[config.mk]
export PLATFORM = ihp-sg13g2
export DESIGN_NAME = mc_result_collector
export DESIGN_NICKNAME = d
export VERILOG_FILES = /design/src/rtl/mc_result_collector.sv
export SDC_FILE = /design/constraint.sdc
export NUM_CORES = 1
export LEC_CHECK = 0
export BUFFER_PORTS_ARGS = -buffer_cell sg13g2_buf_2
export CORE_MARGIN = 20
export CORE_UTILIZATION = 40
export DETAILED_ROUTE_END_ITERATION = 16
export GPL_TIMING_DRIVEN = 0
export PLACE_DENSITY_LB_ADDON = 0.12
export REMOVE_ABC_BUFFERS = 1
export SLEW_MARGIN = 25
export SYNTH_ARGS = -nofsm -noshare
export SYNTH_HDL_FRONTEND = slang
export SYNTH_SLANG_ARGS = --single-unit
[constraint.sdc]
create_clock -name CLK -period 6.4 [get_ports CLK]
set_clock_uncertainty 0.15 [all_clocks]
set_input_delay 0.64 -clock CLK [delete_from_list [all_inputs] [get_ports CLK]]
set_output_delay 0.64 -clock CLK [all_outputs]
set_load 0.01 [all_outputs]
[src/rtl/mc_result_collector.sv]
// Collects per-core MC accumulators, sums/normalises/discounts them; oValid rises CoreN+2 edges after the last done.
// Holds oPrice/oValid until iAck; cores may deliver the next batch meanwhile (a second done per batch sets oOverrun).
module mc_result_collector #(
  parameter int CoreN     = 2,
  parameter int logCoreN  = 1,
  parameter int AccWidth  = 27,
  parameter int logPaths  = 10,
  parameter int DiscWidth = 18
) (
  input  logic                      CLK,
  input  logic                      RST,
  input  logic [CoreN*AccWidth-1:0] iAcc,
  input  logic [CoreN-1:0]          iDone,
  input  logic [DiscWidth-1:0]      iDiscount,
  output logic [AccWidth-1:0]       oPrice,
  output logic                      oValid,
  input  logic                      iAck,
  output logic                      oBusy,
  output logic                      oOverrun,
  output logic [15:0]               oBatchCount
);

  localparam int SumW  = AccWidth + logCoreN;
  localparam int ProdW = AccWidth + DiscWidth;
  localparam logic [logCoreN-1:0] LastIdx = logCoreN'(CoreN - 1);

  typedef enum logic [1:0] {IDLE, SUM, SCALE, OUT} state_t;

  state_t                             state_q, state_d;
  logic [CoreN-1:0][AccWidth-1:0]     cap_q, cap_d;
  logic [CoreN-1:0]                   flag_q, flag_d;
  logic [SumW-1:0]                    sum_q, sum_d;
  logic [logCoreN-1:0]                idx_q, idx_d;
  logic [AccWidth-1:0]                price_q, price_d;
  logic                               valid_q, valid_d;
  logic                               overrun_q, overrun_d;
  logic [15:0]                        batch_cnt_q, batch_cnt_d;
  logic                               last_sum;

  always_comb begin
    state_d     = state_q;
    cap_d       = cap_q;
    flag_d      = flag_q;
    sum_d       = sum_q;
    idx_d       = idx_q;
    price_d     = price_q;
    valid_d     = valid_q;
    overrun_d   = overrun_q;
    batch_cnt_d = batch_cnt_q;
    last_sum    = (state_q == SUM) && (idx_q == LastIdx);

    // Flags clear on the final SUM edge, but a done landing on that same edge
    // belongs to the next batch and must survive the clear.
    if (last_sum) flag_d = '0;
    for (int i = 0; i < CoreN; i++) begin
      if (iDone[i]) begin
        if (!flag_q[i] || last_sum) begin
          cap_d[i]  = iAcc[i*AccWidth +: AccWidth];
          flag_d[i] = 1'b1;
        end else begin
          overrun_d = 1'b1;
        end
      end
    end

    case (state_q)
      IDLE: begin
        sum_d = '0;
        idx_d = '0;
        if (&flag_q) state_d = SUM;
      end
      SUM: begin
        sum_d = sum_q + SumW'(cap_q[idx_q]);
        idx_d = idx_q + logCoreN'(1);
        if (last_sum) state_d = SCALE;
      end
      SCALE: begin
        // Mean over all paths, then keep the integer.fraction alignment of the accumulator.
        price_d = AccWidth'(
          ({{DiscWidth{1'b0}}, AccWidth'(sum_q >> (logPaths + logCoreN))} *
           {{AccWidth{1'b0}}, iDiscount}) >> DiscWidth);
        valid_d = 1'b1;
        state_d = OUT;
      end
      OUT: begin
        if (iAck) begin
          valid_d     = 1'b0;
          batch_cnt_d = batch_cnt_q + 16'd1;
          state_d     = IDLE;
        end
      end
      default: state_d = IDLE;
    endcase
  end

  always_ff @(posedge CLK) begin
    if (RST) begin
      state_q     <= IDLE;
      cap_q       <= '0;
      flag_q      <= '0;
      sum_q       <= '0;
      idx_q       <= '0;
      price_q     <= '0;
      valid_q     <= 1'b0;
      overrun_q   <= 1'b0;
      batch_cnt_q <= '0;
    end else begin
      state_q     <= state_d;
      cap_q       <= cap_d;
      flag_q      <= flag_d;
      sum_q       <= sum_d;
      idx_q       <= idx_d;
      price_q     <= price_d;
      valid_q     <= valid_d;
      overrun_q   <= overrun_d;
      batch_cnt_q <= batch_cnt_d;
    end
  end

  assign oPrice      = price_q;
  assign oValid      = valid_q;
  assign oBusy       = (state_q != IDLE);
  assign oOverrun    = overrun_q;
  assign oBatchCount = batch_cnt_q;

  // ProdW documents the full multiplier width used inside SCALE.
  if (ProdW < AccWidth) begin : g_bad_width
    $error("mc_result_collector: DiscWidth must be non-negative");
  end

endmodule

[ihp-sg13g2_excerpts/config.mk]
# From ihp-sg13g2/config.mk (excerpt)
# A value set with ?= is a default, which the design's own settings replace.
export DONT_USE_CELLS += \
sg13g2_lgcp_1 \
sg13g2_sighold \
sg13g2_slgcp_1 \
sg13g2_dfrbp_2
export CORE_MARGIN ?= 17.5
export PLACE_DENSITY ?= 0.65
export MIN_ROUTING_LAYER    ?= Metal2
export MAX_ROUTING_LAYER    ?= Metal5
[ihp-sg13g2_excerpts/tech.lef]
# From ihp-sg13g2/lef/sg13g2_tech.lef (excerpt)
LAYER Metal2
  TYPE ROUTING ;
  DIRECTION VERTICAL ;
  PITCH 0.48 ;
  WIDTH 0.20 ;
END Metal2
LAYER Metal3
  TYPE ROUTING ;
  DIRECTION HORIZONTAL ;
  PITCH 0.42 ;
  WIDTH 0.20 ;
END Metal3
LAYER Metal4
  TYPE ROUTING ;
  DIRECTION VERTICAL ;
  PITCH 0.48 ;
  WIDTH 0.20 ;
END Metal4
LAYER Metal5
  TYPE ROUTING ;
  DIRECTION HORIZONTAL ;
  PITCH 0.42 ;
  WIDTH 0.20 ;
END Metal5
# From ihp-sg13g2/lef/sg13g2_stdcell.lef (excerpt)
SITE CoreSite
  CLASS CORE ;
  SIZE 0.48 BY 3.78 ;
END CoreSite
[ihp-sg13g2_excerpts/setRC.tcl]
# From ihp-sg13g2/setRC.tcl (excerpt)
# kohm/um and pF/um, for estimates until the routed wires are extracted.
set_layer_rc -layer Metal2 -resistance 2.53519E-03 -capacitance 1.69121E-04
set_layer_rc -layer Metal3 -resistance 1.54329E-03 -capacitance 1.82832E-04
set_layer_rc -layer Metal4 -resistance 6.31424E-04 -capacitance 1.66454E-04
set_layer_rc -layer Metal5 -resistance 6.84051E-04 -capacitance 8.57431E-05
set_wire_rc -signal -resistance 2.07259E-03 -capacitance 1.73072E-04
set_wire_rc -clock -resistance 2.48603E-03 -capacitance 1.44812E-04
[ihp-sg13g2_excerpts/cells.lib]
/* Excerpt of the cell library that the flow read, with its values unchanged. It holds, for a
   selection of cell families, the type with the most total area after synthesis (run 1). Some cells
   of the worst setup path after layout (run 1) are included. Delay tables are given for some arcs
   of that path, cut to the rows and columns near its slews and loads. Of an arc's conditions, only
   those that set its delay on the path are kept. Further tables are examples, with their first few
   index points only. Everything else is left out. */
/* ihp-sg13g2/lib/sg13g2_stdcell_typ_1p20V_25C.lib */
library (sg13g2_stdcell_typ_1p20V_25C) {
  delay_model : table_lookup;
  capacitive_load_unit (1,pf);
  leakage_power_unit : "1pW";
  time_unit : "1ns";
  voltage_unit : "1V";
  input_threshold_pct_fall : 50;
  input_threshold_pct_rise : 50;
  nom_temperature : 25;
  nom_voltage : 1.2;
  output_threshold_pct_fall : 50;
  output_threshold_pct_rise : 50;
  slew_lower_threshold_pct_fall : 20;
  slew_lower_threshold_pct_rise : 20;
  slew_upper_threshold_pct_fall : 80;
  slew_upper_threshold_pct_rise : 80;
  operating_conditions (sg13g2_stdcell_typ_1p20V_25C) {
    process : 1;
    temperature : 25;
    voltage : 1.2;
  }
  lu_table_template (TIMING_DELAY_7x7ds1) {
    variable_1 : input_net_transition;
    variable_2 : total_output_net_capacitance;
  }
  power_lut_template (passive_POWER_7x1ds1) {
    variable_1 : input_transition_time;
  }
  cell (sg13g2_a21oi_1) {
    area : 9.072;
    cell_leakage_power : 114.477;
    pin (Y) {
      direction : "output";
      function : "!((A1*A2)+B1)";
      max_capacitance : 0.3;
    }
    pin (A1) {
      direction : "input";
      capacitance : 0.00301392;
      rise_capacitance : 0.00298592;
      fall_capacitance : 0.00304192;
    }
    pin (A2) {
      direction : "input";
      capacitance : 0.00304949;
      rise_capacitance : 0.00309582;
      fall_capacitance : 0.00300316;
    }
    pin (B1) {
      direction : "input";
      capacitance : 0.00287829;
      rise_capacitance : 0.0029488;
      fall_capacitance : 0.00280779;
    }
  }
  cell (sg13g2_a221oi_1) {
    area : 14.5152;
    pin (Y) {
      direction : "output";
      function : "!((A1*A2)+(B1*B2)+C1)";
      max_capacitance : 0.3;
      timing () {
        related_pin : "A1";
        timing_sense : negative_unate;
        timing_type : combinational;
        when : "(A2 * B1 * !B2 * !C1)";
        cell_rise (TIMING_DELAY_7x7ds1) {
          index_1 ("0.0186, 0.0966");
          index_2 ("0.001, 0.0234");
          values ( \
            "0.10679, 0.30735", \
            "0.135137, 0.3378" \
          );
        }
      }
    }
    pin (A1) {
      direction : "input";
      capacitance : 0.00296655;
      rise_capacitance : 0.00294125;
      fall_capacitance : 0.00299185;
    }
    pin (A2) {
      direction : "input";
      capacitance : 0.00300247;
      rise_capacitance : 0.00305076;
      fall_capacitance : 0.00295419;
    }
    pin (B1) {
      direction : "input";
      capacitance : 0.00292453;
      rise_capacitance : 0.00291621;
      fall_capacitance : 0.00293285;
    }
    pin (B2) {
      direction : "input";
      capacitance : 0.00302059;
      rise_capacitance : 0.00308525;
      fall_capacitance : 0.00295594;
    }
    pin (C1) {
      direction : "input";
      capacitance : 0.0028559;
      rise_capacitance : 0.00293337;
      fall_capacitance : 0.00277843;
    }
  }
  cell (sg13g2_buf_2) {
    area : 9.072;
    pin (X) {
      direction : "output";
      function : "A";
      max_capacitance : 0.6;
      timing () {
        related_pin : "A";
        timing_sense : positive_unate;
        timing_type : combinational;
        cell_rise (TIMING_DELAY_7x7ds1) {
          index_1 ("0.0186, 0.0966, 0.174");
          index_2 ("0.001, 0.0468, 0.078");
          values ( \
            "0.0560683, 0.126202, 0.169967", \
            "0.0935084, 0.164723, 0.20844", \
            "0.117733, 0.190429, 0.234213" \
          );
        }
      }
    }
    pin (A) {
      direction : "input";
      capacitance : 0.00261926;
      rise_capacitance : 0.002663;
      fall_capacitance : 0.00257552;
    }
  }
  cell (sg13g2_dfrbpq_1) {
    area : 48.9888;
    cell_leakage_power : 510.516;
    pin (Q) {
      direction : "output";
      function : "IQ";
      max_capacitance : 0.3;
    }
    pin (CLK) {
      direction : "input";
      capacitance : 0.00276968;
      rise_capacitance : 0.00296935;
      fall_capacitance : 0.00253673;
      internal_power () {
        rise_power (passive_POWER_7x1ds1) {
          index_1 ("0.0186, 0.0966, 0.174");
          values ( \
            "0.0110468, 0.0106605, 0.0106869" \
          );
        }
      }
    }
    pin (D) {
      direction : "input";
      capacitance : 0.00141962;
      rise_capacitance : 0.00140953;
      fall_capacitance : 0.00142972;
    }
    pin (RESET_B) {
      direction : "input";
      capacitance : 0.00508666;
      rise_capacitance : 0.00509659;
      fall_capacitance : 0.00507838;
    }
    ff (IQ,IQN) {
      clear : "RESET_B'";
      clocked_on : "CLK";
      next_state : "D";
    }
  }
  cell (sg13g2_nand2_1) {
    area : 7.2576;
    cell_leakage_power : 81.2456;
    pin (Y) {
      direction : "output";
      function : "!(A*B)";
      max_capacitance : 0.3;
      timing () {
        related_pin : "B";
        timing_sense : negative_unate;
        timing_type : combinational;
        cell_fall (TIMING_DELAY_7x7ds1) {
          index_1 ("0.0966, 0.174, 0.3294");
          index_2 ("0.001, 0.0234, 0.039");
          values ( \
            "0.0596944, 0.16506, 0.229528", \
            "0.0739712, 0.196359, 0.264002", \
            "0.0923331, 0.247586, 0.323694" \
          );
        }
      }
    }
    pin (A) {
      direction : "input";
      capacitance : 0.00288593;
      rise_capacitance : 0.00292764;
      fall_capacitance : 0.00284422;
    }
    pin (B) {
      direction : "input";
      capacitance : 0.00297812;
      rise_capacitance : 0.00309603;
      fall_capacitance : 0.0028602;
    }
  }
  cell (sg13g2_nor4_1) {
    area : 10.8864;
    pin (Y) {
      direction : "output";
      function : "!(A+B+C+D)";
      max_capacitance : 0.3;
      timing () {
        related_pin : "D";
        timing_sense : negative_unate;
        timing_type : combinational;
        cell_fall (TIMING_DELAY_7x7ds1) {
          index_1 ("0.174, 0.3294, 0.6408");
          index_2 ("0.001, 0.0234, 0.039");
          values ( \
            "0.0647452, 0.158773, 0.202404", \
            "0.0816772, 0.211649, 0.267381", \
            "0.102217, 0.288298, 0.364727" \
          );
        }
      }
    }
    pin (A) {
      direction : "input";
      capacitance : 0.00298675;
      rise_capacitance : 0.0029524;
      fall_capacitance : 0.00302109;
    }
    pin (B) {
      direction : "input";
      capacitance : 0.003003;
      rise_capacitance : 0.00299387;
      fall_capacitance : 0.00301212;
    }
    pin (C) {
      direction : "input";
      capacitance : 0.00297233;
      rise_capacitance : 0.00298617;
      fall_capacitance : 0.00295848;
    }
    pin (D) {
      direction : "input";
      capacitance : 0.00283259;
      rise_capacitance : 0.00292446;
      fall_capacitance : 0.00274073;
    }
  }
  cell (sg13g2_xnor2_1) {
    area : 14.5152;
    cell_leakage_power : 194.767;
    pin (Y) {
      direction : "output";
      function : "!(A^B)";
      max_capacitance : 0.3;
      timing () {
        related_pin : "A";
        timing_sense : non_unate;
        timing_type : combinational;
        cell_rise (TIMING_DELAY_7x7ds1) {
          index_1 ("0.174, 0.3294, 0.6408");
          index_2 ("0.001, 0.0234");
          values ( \
            "0.0990472, 0.246367", \
            "0.12188, 0.295512", \
            "0.150674, 0.374493" \
          );
        }
      }
    }
    pin (A) {
      direction : "input";
      capacitance : 0.00562179;
      rise_capacitance : 0.00565498;
      fall_capacitance : 0.0055886;
    }
    pin (B) {
      direction : "input";
      capacitance : 0.00508831;
      rise_capacitance : 0.00510961;
      fall_capacitance : 0.00506701;
    }
  }
}
; Word level (Yosys, flattened, before mapping)
; Cells that the tools add are included.
[op_classes]
mul = 1
magnitude_cmp = 1
muxes = 19
n_reduce_logical = 15
eq_ne = 6
n_div = 0
bitwise_logic = 0
shift = 0
addsub = 3
[ops]
columns = cell, count
row1 = $pmux W28 S2, 1
row2 = $mux W27, 2
row3 = $mul A17 B18 Y35, 1
row4 = $add A28 B27 Y28, 1
row5 = $add A16 B1 Y16 const B, 1
row6 = $reduce_and A2 Y1, 5
row7 = $mux W1, 9
row8 = $mux W2, 4
row9 = $pmux W2 S4, 1
row10 = $ne A2 B2 Y1 const B, 3
row11 = $reduce_bool A2 Y1, 3
row12 = $eq A2 B2 Y1 const B, 2
row13 = $pmux W1 S2, 2
row14 = $reduce_and A3 Y1, 1
row15 = $eq A2 B1 Y1 const B, 1
row16 = $logic_not A1 Y1, 2
row17 = $logic_not A2 Y1, 1
row18 = $logic_or A1 B1 Y1, 2
row19 = $lt A1 B2 Y1 const B, 1
row20 = $add A1 B1 Y1 const B, 1
row21 = $logic_and A1 B1 Y1, 1
[totals]
word_cells = 55
mem_bits_ro = 0
input_bits = 77
mem_bits_rw = 0
regBits = 132
output_inout_bits = 46
memories = 0
latch_bits = 0

; Logic depth before layout (Yosys ltp)
; Gate-level depths: netlist (run 1).
[depth]
depth_word = 7
mapped_depth = 31
ltp_nobuf = 24

; Least setup slack after synthesis (run 1)
; Ideal clock, no wire load.
[synth_path]
path_type = input -> register
from = in iDiscount[3]
to = reg price_q[15], in the netlist oPrice[15]
path_slack_ps = 2062
setup_time_ps = 125
arrival_time_ps = 4063
path_buffers = 3
required_time_ps = 6125
cell_stages = 27
path_cell_list = buf_2 buf_8 nand2_1 xor2_1 xnor2_1 buf_2 a21o_1 a221oi_1 xor2_1 xnor2_1 xor2_1 xnor2_1 xnor2_1 o21ai_1 a21oi_1 or4_1 a221oi_1 or3_1 a21oi_2 or3_1 a221oi_1 nor2_2 o21ai_1 nand4_1 and3_1 nor3_2 nor3_2
[synth_between]
elab_chain_cells = 1
[synth_lines]
columns = element, line
row1 = from (decl), 14  ; input logic [DiscWidth-1:0] iDiscount,
row2 = $mul A17 B18 Y35, 80  ; ({{DiscWidth{1'b0}}, AccWidth'(sum_q >> (logPaths + logCoreN))} *
row3 = to (signal assigned), 113  ; price_q <= price_d;
row4 = to (decl), 34  ; logic [AccWidth-1:0] price_q, price_d;
; Every way passes these cells.
; A chain may end at the register's enable or synchronous reset.

; Worst setup path in the final report (run 1)
[layout_path]
from = in iDiscount[9]
to = reg price_q[15], in the netlist oPrice[15]
; Same word-level chain as after synthesis.

; Cells and area after synthesis (run 1), for the excerpt's cell types
[synth_cells_by_type]
columns = lib_cell, count, area_um2
row1 = dfrbpq_1, 122, 5976.6
row2 = xnor2_1, 379, 5501.3
row3 = nand2_1, 601, 4361.8
row4 = a21oi_1, 252, 2286.1
row5 = a221oi_1, 30, 435.5
row6 = buf_2, 46, 417.3
row7 = nor4_1, 16, 174.2
row8 = other types (28), 1746, 17370.2
row9 = all cells, 3192, 36523.0

; Cell delays on the worst setup path of the routed design (run 1)
; Extracted parasitics: loads include the wires, and delays are computed at the effective capacitance, not at the whole load.
[layout_path_start]
path_type = input -> register
port_arrival_ns = 0.6400
[layout_arcs]
columns = lib_cell, pins, edge_in_out, wire_delay_in_ns, input_slew_ns, fanout, load_cap_pF, cell_delay_ns, t_out_ns
row1 = buf_2, A->X, rise->rise, 0.0002, 0.0004, 1, 0.0035, 0.0512, 0.6914
row2 = buf_1, A->X, rise->rise, 0.0000, 0.0187, 8, 0.0653, 0.2304, 0.9218
row3 = buf_1, A->X, rise->rise, 0.0044, 0.2701, 8, 0.0476, 0.2567, 1.1829
row4 = buf_1, A->X, rise->rise, 0.0002, 0.1995, 8, 0.0440, 0.2330, 1.4160
row5 = nand2_1, B->Y, rise->fall, 0.0000, 0.1845, 3, 0.0136, 0.1450, 1.5610
row6 = xnor2_1, A->Y, fall->fall, 0.0001, 0.1138, 1, 0.0065, 0.1357, 1.6969
row7 = xnor2_1, B->Y, fall->rise, 0.0001, 0.0635, 5, 0.0254, 0.2125, 1.9094
row8 = xnor2_1, A->Y, rise->rise, 0.0005, 0.2325, 4, 0.0218, 0.2534, 2.1633
row9 = xnor2_1, B->Y, rise->rise, 0.0004, 0.2208, 4, 0.0158, 0.2116, 2.3752
row10 = nor4_1, D->Y, rise->fall, 0.0001, 0.1812, 1, 0.0039, 0.0778, 2.4532
row11 = nor4_1, B->Y, fall->rise, 0.0000, 0.0540, 1, 0.0060, 0.1824, 2.6356
row12 = xor2_1, B->X, rise->rise, 0.0000, 0.1631, 3, 0.0224, 0.2489, 2.8846
row13 = [... 5 more ...], -, -, -, -, -, -, -, -
row14 = a221oi_1, B1->Y, fall->rise, 0.0006, 0.2301, 1, 0.0034, 0.1755, 3.9739
row15 = buf_2, A->X, rise->rise, 0.0000, 0.1197, 2, 0.0248, 0.1373, 4.1112
row16 = or3_1, A->X, rise->rise, 0.0015, 0.0624, 1, 0.0136, 0.1256, 4.2383
row17 = a21oi_2, A1->Y, rise->fall, 0.0003, 0.0652, 4, 0.0362, 0.1333, 4.3719
row18 = or3_1, A->X, fall->fall, 0.0018, 0.1244, 3, 0.0160, 0.2170, 4.5907
row19 = a221oi_1, A1->Y, fall->rise, 0.0004, 0.0740, 2, 0.0198, 0.2966, 4.8877
row20 = nor2_2, B->Y, rise->fall, 0.0006, 0.3030, 5, 0.0250, 0.1475, 5.0358
row21 = o21ai_1, A1->Y, fall->rise, 0.0004, 0.1021, 3, 0.0186, 0.2231, 5.2593
row22 = nand4_1, B->Y, rise->fall, 0.0005, 0.2127, 2, 0.0071, 0.1778, 5.4375
row23 = and3_1, C->X, fall->fall, 0.0001, 0.1310, 1, 0.0061, 0.1329, 5.5705
row24 = nor3_2, C->Y, fall->rise, 0.0000, 0.0328, 1, 0.0096, 0.0895, 5.6600
row25 = nor3_2, C->Y, rise->fall, 0.0002, 0.1014, 1, 0.0024, 0.0464, 5.7066
[layout_capture]
arrival_time_ns = 5.7066
required_time_ns = 6.4408
path_slack_ns = 0.7341

==> out/qor.yml, run 1 <==
power.leakage_nw: 3320
worst_pin_slew_ns: 0.421
yosysMostFrequentCell: "nand2_1"
finalNetCount: 3497
grt_util_metal2_pct: 23.8
drv_fanout: 1
max-cap-violations: 0
use_metal4_pct: 0.123
yosys_warnings: 1
synthCells: 3192
ctsResizeCount: 0
ys_types: 35
core_area_um2: 90200
fin_crit_ns: 5.67
worstSetupPathType: "input port to flop"
r2r_start: "sum_q[15]"
rows: 79
first_iter_violations: 1169
io_buffers: 112
critPathMaxFanout: 8
slowest_delay_ns: 0.30
cts_tree: "built"
finalCritPeriodShare_pct: 88.5
cts_setup_buffers: 0
hold_path.class: "flop to flop"
finalSetupTns_ns: 0
synth_seq_area_share_pct: 16.4
r2r_setup_slack_ns: 0.76
grt-ovfl-total: 0
first_pass_iters: 5
status: "finished, violations left"
r2r-end: "oPrice[15]"
hold_viol_final: 0
antenna_left: 0
min_from: "oPrice[7]"
start_util_pct: 40.5
grt.busiest_layer: "Metal2"
numClockSinks: 122
end_kind: "flop"
cp_data_arrival_time_ns: 5.71
grt_pass1_vias: 20377
synth_top_area_share_pct: 16.4
slew_violations: 0
num_tap_cells: 0
critical_path.endpoint: "oPrice[15]"
utilization_pct: 43.9
synth_commonest_cells: "nand2_1, xnor2_1, a21oi_1"
io-pin-count: 123
wire_per_inst_um: 26.1
synth-main-ff-cell: "dfrbpq_1"
finalSetupViolCount: 0
cts_buffers: 49
gr-usage-metal3_pct: 16.4
drcViolationCount: 0
cp_slowest_cell: "a221oi_1"
htreeDepth: 5
via_count: 20974
viasPerCell: 6.13
slew_headroom_pct: 83.2
die_y_um: 342
cts_buffer_depth: 3
r2r_cells: 28
violations: "max-fanout violations"
syn_area_per_cell_um2: 11.4
antenna_found_initial: 0
clk_latency_ns: 0.31
hpwl_mm: 73.9
antenna_cells: 0
grtUsageTotal_pct: 9.88
crit_top_cell: "xnor2_1"
clk_pin_slew_ns: 0.02
fmax_mhz: 176
drive_above_1_share_pct: 5.08
synth_top_cell_by_area: "dfrbpq_1"
placed_cell_area_um2: 37300
die_w_um: 342
grt_pass1_wl_mm: 137
die-area_um2: 117000
startpoint: "iDiscount[9]"
cp.required_ns: 6.44
area_growth_pct: 8.40
start_kind: "input port"
synth_area_leaders: "dfrbpq_1, xnor2_1, nand2_1"
cts_hold_buf: 0
grt_max_degree: 17
cts_root_buf: "buf_16"
synth_seq_cells: 122
place.gp.congestion: 0.506
syn_area_um2: 36500
routed_wl_mm: 89.4
final_area_um2: 39600
pwr_density_cell_nw_per_um2: 71.5
rsz0062_at_grt: "no"
ir_drop_mv: 2.20
==> critical path, delay by kind of cell <==
kind / cells / cell delay [ns]
AO/OA/AOI/OAI: 5 / 1.06
AND/OR/NAND/NOR: 11 / 1.57
buffers and inverters: 5 / 0.91
XOR/XNOR: 8 / 1.51
==> kinds of logic after synthesis <==
kind of cell           after synthesis  synth area share, %
buffers and inverters              377                 8.96
AND/OR/NAND/NOR                   1426                 32.5
AO/OA/AOI/OAI                      683                 18.6
flip-flops                         122                 16.4
multiplexers                        43                 2.14
XOR/XNOR                           539                 21.4
other                                2               0.0397
==> stage by stage <==
step | hold slack (ns) | cells | setup slack [ns] | total power [W]
global placement | 0.133 | 3135 | 0.483 | 0.00131
floorplan | 0.119 | 3023 | 2.17 | 0.00121
CTS | 0.144 | 3422 | 0.451 | 0.00286
detailed placement | 0.138 | 3367 | 0.105 | 0.00134
finish | 0.143 | 3424 | 0.734 | 0.00283
global route | 0.159 | 3424 | 0.211 | 0.00293
==> state kept, by name, indices dropped and copies added (netlist names) <==
| name | flops |
|---|---|
| state_q | 2 |
| oPrice | 17 |
| sum_q | 28 |
| flag_q | 2 |
| idx_q | 1 |
| cap_q | 54 |
| oValid | 1 |
| oOverrun | 1 |
| oBatchCount | 16 |
==> layer usage <==
metal | wire length (µm) | part of all wire (%)
Metal2 | 45000 | 50
Metal4 | 3740 | 4.2
Metal3 | 40700 | 45
Metal5 | 48 | 0.054
==> layout by cell type (no fill, tap or decap), types with 30 or more instances in the layout <==
| cell | count |
|---|---|
| nand2_1 | 601 |
| xnor2_1 | 379 |
| a21oi_1 | 252 |
| o21ai_1 | 250 |
| nor2_1 | 236 |
| buf_1 | 233 |
| xor2_1 | 160 |
| dfrbpq_1 | 122 |
| tiehi | 122 |
| buf_2 | 113 |
| inv_1 | 84 |
| and2_1 | 78 |
| nand2b_1 | 78 |
| a21o_1 | 77 |
| nand3_1 | 77 |
| or2_1 | 72 |
| a22oi_1 | 71 |
| nor3_1 | 69 |
| nand4_1 | 60 |
| nor2b_1 | 57 |
| buf_16 | 49 |
| mux2_1 | 43 |
| a221oi_1 | 30 |
==> final cells by class <==
| type | instances | area [µm²] |
|---|---|---|
| repair buffers | 346 | 2720 |
| clock inverters | 6 | 32.7 |
| inverters | 78 | 425 |
| fillers | 5761 | 50600 |
| multi-input cells | 2691 | 27300 |
| flip-flops and latches | 122 | 5980 |
| tie cells | 132 | 958 |
| clock buffers | 49 | 2220 |
==> worst min-delay path by stage <==
stage | endpoint | cells past startpoint
6_report | oPrice[7] | 2
5_1_grt | oPrice[14] | 2
4_1_cts | cap_q[25] | 2
3_5_place_dp | oPrice[8] | 2
3_3_place_gp | oPrice[3] | 2
2_1_floorplan | cap_q[11] | 2
==> where the power goes <==
group | switching, W | internal (W) | total, W
Clock | 0.000384 | 0.00111 | 0.00150
Sequential | 0.00000713 | 0.00106 | 0.00107
Combinational | 0.000173 | 0.0000908 | 0.000264
Total | 0.000565 | 0.00226 | 0.00283
Note: power is estimated with default switching activity, not from simulation.
==> run 2, diff against run 1 <==
--- a/config.mk
+++ b/config.mk
@@ -10,6 +10,7 @@
 export CORE_UTILIZATION = 40
 export DETAILED_ROUTE_END_ITERATION = 16
 export GPL_TIMING_DRIVEN = 0
+export MAX_ROUTING_LAYER = Metal4
 export PLACE_DENSITY_LB_ADDON = 0.12
 export REMOVE_ABC_BUFFERS = 1
 export SLEW_MARGIN = 25
==> out/qor.yml, run 2 (synthesized netlist as in run 1, its figures left out) <==
status: "finished, violations left"  # unchanged
violations: "max-fanout violations"  # unchanged
grt_pass1_wl_mm: 137  # about the same
worst_pin_slew_ns: 0.413  # was 0.421 ns
fmax_mhz: 170  # was 176 MHz
p_seq_share_pct: 37.7  # was 37.8%
r2r_start: "sum_q[15]"  # unchanged
first_iter_violations: 1241  # was 1169
slew_violations: 0  # unchanged
power.leakage_nw: 3320  # about the same
hold_viol_final: 0  # unchanged
via_count: 21026  # was 20974
die-area_um2: 117000  # unchanged
viasPerCell: 6.14  # was 6.13
first_pass_iters: 4  # was 5
start_kind: "flop"  # was input port
htreeDepth: 5  # unchanged
wire_per_inst_um: 26.2  # was 26.1 µm
place.gp.congestion: 0.627  # was 0.506
final_common_cell: "nand2_1"  # unchanged
finalSetupTns_ns: 0  # unchanged
core_area_um2: 90200  # unchanged
clk_latency_ns: 0.31  # about the same
finalSetupViolCount: 0  # unchanged
die_y_um: 342  # unchanged
fin_crit_ns: 5.87  # was 5.67 ns
drv_fanout: 1  # unchanged
cts_hold_buf: 0  # unchanged
worstSetupPathType: "flop to flop"  # was input port to flop
rows: 79  # unchanged
routed_wl_mm: 89.6  # was 89.4 mm
cts_tree: "built"  # unchanged
finalPower_w: 0.00283  # about the same
p_comb_share_pct: 9.4  # was 9.3%
numClockSinks: 122  # unchanged
ctsResizeCount: 0  # unchanged
cts_buffer_depth: 3  # unchanged
slew_headroom_pct: 83.5  # was 83.2%
switching_share_pct: 20.0  # was 19.9%
max-cap-violations: 0  # unchanged
pwr_density_cell_nw_per_um2: 71.6  # was 71.5 nW/µm²
critPathMaxFanout: 8  # unchanged
num_tap_cells: 0  # unchanged
start_util_pct: 40.5  # unchanged
switchingPower_w: 0.000568  # was 0.000565 W
end_kind: "flop"  # unchanged
min_from: "oPrice[7]"  # unchanged
antenna_left: 0  # unchanged
grt.busiest_layer: "Metal2"  # unchanged
hpwl_mm: 73.9  # unchanged
cts_root_buf: "buf_16"  # unchanged
cp_data_arrival_time_ns: 5.91  # was 5.71 ns
min_path_cells: 2  # unchanged
grt_util_metal2_pct: 23.8  # about the same
antenna_found_initial: 0  # unchanged
gr-usage-metal3_pct: 16.4  # about the same
rsz0062_at_grt: "no"  # unchanged
grt_pass1_vias: 20492  # was 20377
ir_drop_mv: 2.18  # was 2.20 mV
startpoint: "sum_q[15]"  # was iDiscount[9]
finalCritPeriodShare_pct: 91.7  # was 88.5%
io_buffers: 112  # unchanged
power.share.clock_pct: 52.9  # about the same
antenna_cells: 0  # unchanged
grt_max_degree: 17  # unchanged
die_w_um: 342  # unchanged
top_register: "cap_q"  # unchanged
cp_slowest_cell: "a221oi_1"  # unchanged
io-pin-count: 123  # unchanged
area_growth_pct: 8.36  # was 8.40%
finalNetCount: 3495  # was 3497
hold_path.class: "flop to flop"  # unchanged
drive_above_1_share_pct: 5.06  # was 5.08%
crit_top_cell: "a221oi_1"  # was xnor2_1
grtUsageTotal_pct: 13.7  # was 9.88%
cts_setup_buffers: 0  # unchanged
slowest_delay_ns: 0.36  # was 0.30 ns
clk_pin_slew_ns: 0.02  # about the same
drcViolationCount: 0  # unchanged
grt-ovfl-total: 0  # unchanged
r2r_cells: 27  # was 28
use_metal4_pct: 0.163  # was 0.123%
final_cell_mix: "nand2_1, xnor2_1, a21oi_1"  # unchanged
cp.required_ns: 6.44  # about the same
internal_power_w: 0.00226  # about the same
cts_buffers: 49  # unchanged
largest_reg_flops: 54  # unchanged
run 2: per-stage QoR:
step / util [%] / instances / worst slack, ns / hold WS (ns) / instance area, µm²
3_5_place_dp: 41.4 / 3367 / 0.105 / 0.138 / 37300
2_1_floorplan: - / 3023 / 2.17 / 0.119 / 34600
5_1_grt: 43.9 / 3422 / 0.00805 / 0.159 / 39600
6_report: 43.9 / 3422 / 0.529 / 0.143 / 39600
3_3_place_gp: 39.5 / 3135 / 0.483 / 0.133 / 35600
4_1_cts: 43.9 / 3422 / 0.451 / 0.144 / 39600
run 2: power groups by stage:
| stage | combinational [W] | clock (W) | sequential, W |
|---|---|---|---|
| after floorplan | 0.000135 | 0 | 0.00108 |
| after global placement | 0.000223 | 0 | 0.00109 |
| after detailed placement | 0.000263 | 0 | 0.00108 |
| after CTS | 0.000264 | 0.00152 | 0.00107 |
| after global routing | 0.000295 | 0.00156 | 0.00107 |
| final | 0.000265 | 0.00150 | 0.00107 |
run 2: metal layers:
layer | vias up | routed length, µm
Metal1 | 10950 | -
Metal2 | 9503 | 45000
Metal3 | 573 | 40800
Metal4 | 0 | 3800
Metal5 | - | 0
run 2: path summary, 6_finish.rpt:
path / to / slack, ns
worst min register to register: oPrice[7] / 0.14
worst max register to register: oPrice[15] / 0.53
worst min-delay path: oPrice[7] / 0.14
worst max-delay path: oPrice[15] / 0.53
run 2: cell type report:
class | count | area (µm²)
tie | 132 | 958
sequential | 122 | 5980
inverter | 78 | 425
timing repair buffer | 344 | 2700
clock buffer | 49 | 2220
fill | 5762 | 50600
clock inverter | 6 | 32.7
multi-input combinational | 2691 | 27300
run 2: worst max-delay path, delay by kind of cell, from the launching register on:
family	cells	cell delay, ns
simple gates	11	1.68
compound gates	7	1.62
xor+xnor	6	1.22
buf+inv	3	0.83
flops	1	0.26
==> run 3, diff against run 2 <==
--- a/config.mk
+++ b/config.mk
@@ -6,6 +6,7 @@
 export NUM_CORES = 1
 export LEC_CHECK = 0
 export BUFFER_PORTS_ARGS = -buffer_cell sg13g2_buf_2
+export CORE_ASPECT_RATIO = 0.9
 export CORE_MARGIN = 20
 export CORE_UTILIZATION = 40
 export DETAILED_ROUTE_END_ITERATION = 16
==> out/qor.yml, run 3 (synthesized netlist as in run 1, its figures left out) <==
status: "finished, violations left"  # unchanged
violations: "max-fanout violations"  # unchanged
drive_above_1_share_pct: 5.06  # about the same
largest_reg_flops: 54  # unchanged
fmax_mhz: 166  # was 170 MHz
finalCritPeriodShare_pct: 94.1  # was 91.7%
core_area_um2: 90200  # about the same
ctsResizeCount: 0  # unchanged
fin_cells: 3421  # was 3422
wl_metal4_mm: 3.99  # was 3.80 mm
dp.cells: 3366  # was 3367
setup_slack_ns: 0.379  # was 0.529 ns
clk_pin_slew_ns: 0.02  # about the same
slew_headroom_pct: 81.6  # was 83.5%
start_kind: "input port"  # was flop
pwr_density_cell_nw_per_um2: 71.9  # was 71.6 nW/µm²
grt_pass1_wl_mm: 140  # was 137 mm
place_ws_ns: 0.116  # was 0.105 ns
first_pass_iters: 5  # was 4
hpwl_mm: 75.0  # was 73.9 mm
power.leakage_nw: 3300  # was 3320 nW
place.gp.congestion: 0.628  # was 0.627
crit_top_cell: "a221oi_1"  # unchanged
grt-ovfl-total: 0  # unchanged
fillers: 5896  # was 5762
final_cell_mix: "nand2_1, xnor2_1, a21oi_1"  # unchanged
routed_wl_mm: 91.4  # was 89.6 mm
cts_root_buf: "buf_16"  # unchanged
slew_violations: 0  # unchanged
wire_per_inst_um: 26.7  # was 26.2 µm
viasPerCell: 6.18  # was 6.14
cts_buffers: 49  # unchanged
rows: 75  # was 79
fin_crit_ns: 6.02  # was 5.87 ns
finalSetupTns_ns: 0  # unchanged
via_count: 21143  # was 21026
ir_drop_mv: 3.80  # was 2.18 mV
cp_data_arrival_time_ns: 6.04  # was 5.91 ns
grt_max_degree: 17  # unchanged
area_growth_pct: 8.34  # was 8.36%
antenna_found_initial: 0  # unchanged
drv_fanout: 1  # unchanged
drcViolationCount: 0  # unchanged
wl_metal3_mm: 41.8  # was 40.8 mm
num_tap_cells: 0  # unchanged
htreeDepth: 5  # unchanged
worst_pin_slew_ns: 0.463  # was 0.413 ns
finalSetupViolCount: 0  # unchanged
rsz0062_at_grt: "no"  # unchanged
slowest_delay_ns: 0.33  # was 0.36 ns
clk_latency_ns: 0.33  # was 0.31 ns
die_w_um: 359  # was 342 µm
start_util_pct: 40.5  # about the same
cts_buffer_depth: 3  # unchanged
utilization_pct: 43.9  # about the same
cts_hold_buf: 0  # unchanged
numClockSinks: 122  # unchanged
grt_pass1_vias: 20718  # was 20492
cts_setup_buffers: 0  # unchanged
max-cap-violations: 0  # unchanged
grtUsageTotal_pct: 13.9  # was 13.7%
cts_tree: "built"  # unchanged
die-area_um2: 117000  # about the same
cp.required_ns: 6.42  # was 6.44 ns
end_kind: "flop"  # unchanged
critPathMaxFanout: 8  # unchanged
cp_slowest_cell: "a221oi_1"  # unchanged
top_register: "cap_q"  # unchanged
hold_path.class: "flop to flop"  # unchanged
metal2_length_mm: 45.6  # was 45.0 mm
fin_hold_ws_ns: 0.139  # was 0.143 ns
io_buffers: 112  # unchanged
die_y_um: 327  # was 342 µm
finalNetCount: 3494  # was 3495
first_iter_violations: 1179  # was 1241
hold_viol_final: 0  # unchanged
final_common_cell: "nand2_1"  # unchanged
antenna_cells: 0  # unchanged
io-pin-count: 123  # unchanged
worstSetupPathType: "input port to flop"  # was flop to flop
antenna_left: 0  # unchanged
-- run 3: cell count changes in the layout (fill, tap and decap cells not counted) --
cell,previous run,this run
buf_1,232,231
-- run 3: worst paths after layout --
path                            depth (start not counted)  slack (ns)    endpoint          from
worst min register to register                          2        0.14   oPrice[3]     oPrice[3]
worst min-delay path                                    2        0.14   oPrice[3]     oPrice[3]
worst max register to register                         27        0.67  oPrice[15]     sum_q[17]
worst max-delay path                                   29        0.38  oPrice[15]  iDiscount[3]
-- run 3: routing by layer --
metal | global-route usage (%) | vias up | share of wire, %
Metal4 | 0.262 | 0 | 4.4
Metal1 | - | 10970 | -
Metal5 | - | - | 0
Metal2 | 24.0 | 9549 | 50
Metal3 | 16.8 | 624 | 46
-- run 3: final cells by class --
class / count / area [µm²] / share of cell area, %
sequential: 122 / 5980 / 15.1
inverter: 78 / 425 / 1.07
tie: 132 / 958 / 2.42
clock buffer: 49 / 2220 / 5.62
timing repair buffer: 343 / 2690 / 6.80
multi-input combinational: 2691 / 27300 / 68.9
clock inverter: 6 / 32.7 / 0.0825
-- run 3: where the power goes --
group          internal (W)  switching [W]
sequential          0.00106     0.00000764
clock               0.00111       0.000394
combinational     0.0000906       0.000175
total               0.00226       0.000577
-- run 3: worst max-delay path, delay by kind of cell --
family	cells	cell delay, ns
xor+xnor	2	0.52
compound gates	12	2.44
simple gates	9	1.36
buf+inv	6	1.09
-- run 3: metrics by stage --
| stage | area [µm²] | power (W) |
|---|---|---|
| 3_5_place_dp | 37300 | 0.00134 |
| 2_1_floorplan | 34600 | 0.00121 |
| 5_1_grt | 39600 | 0.00296 |
| 3_3_place_gp | 35600 | 0.00131 |
| 4_1_cts | 39600 | 0.00286 |
| 6_report | 39600 | 0.00284 |
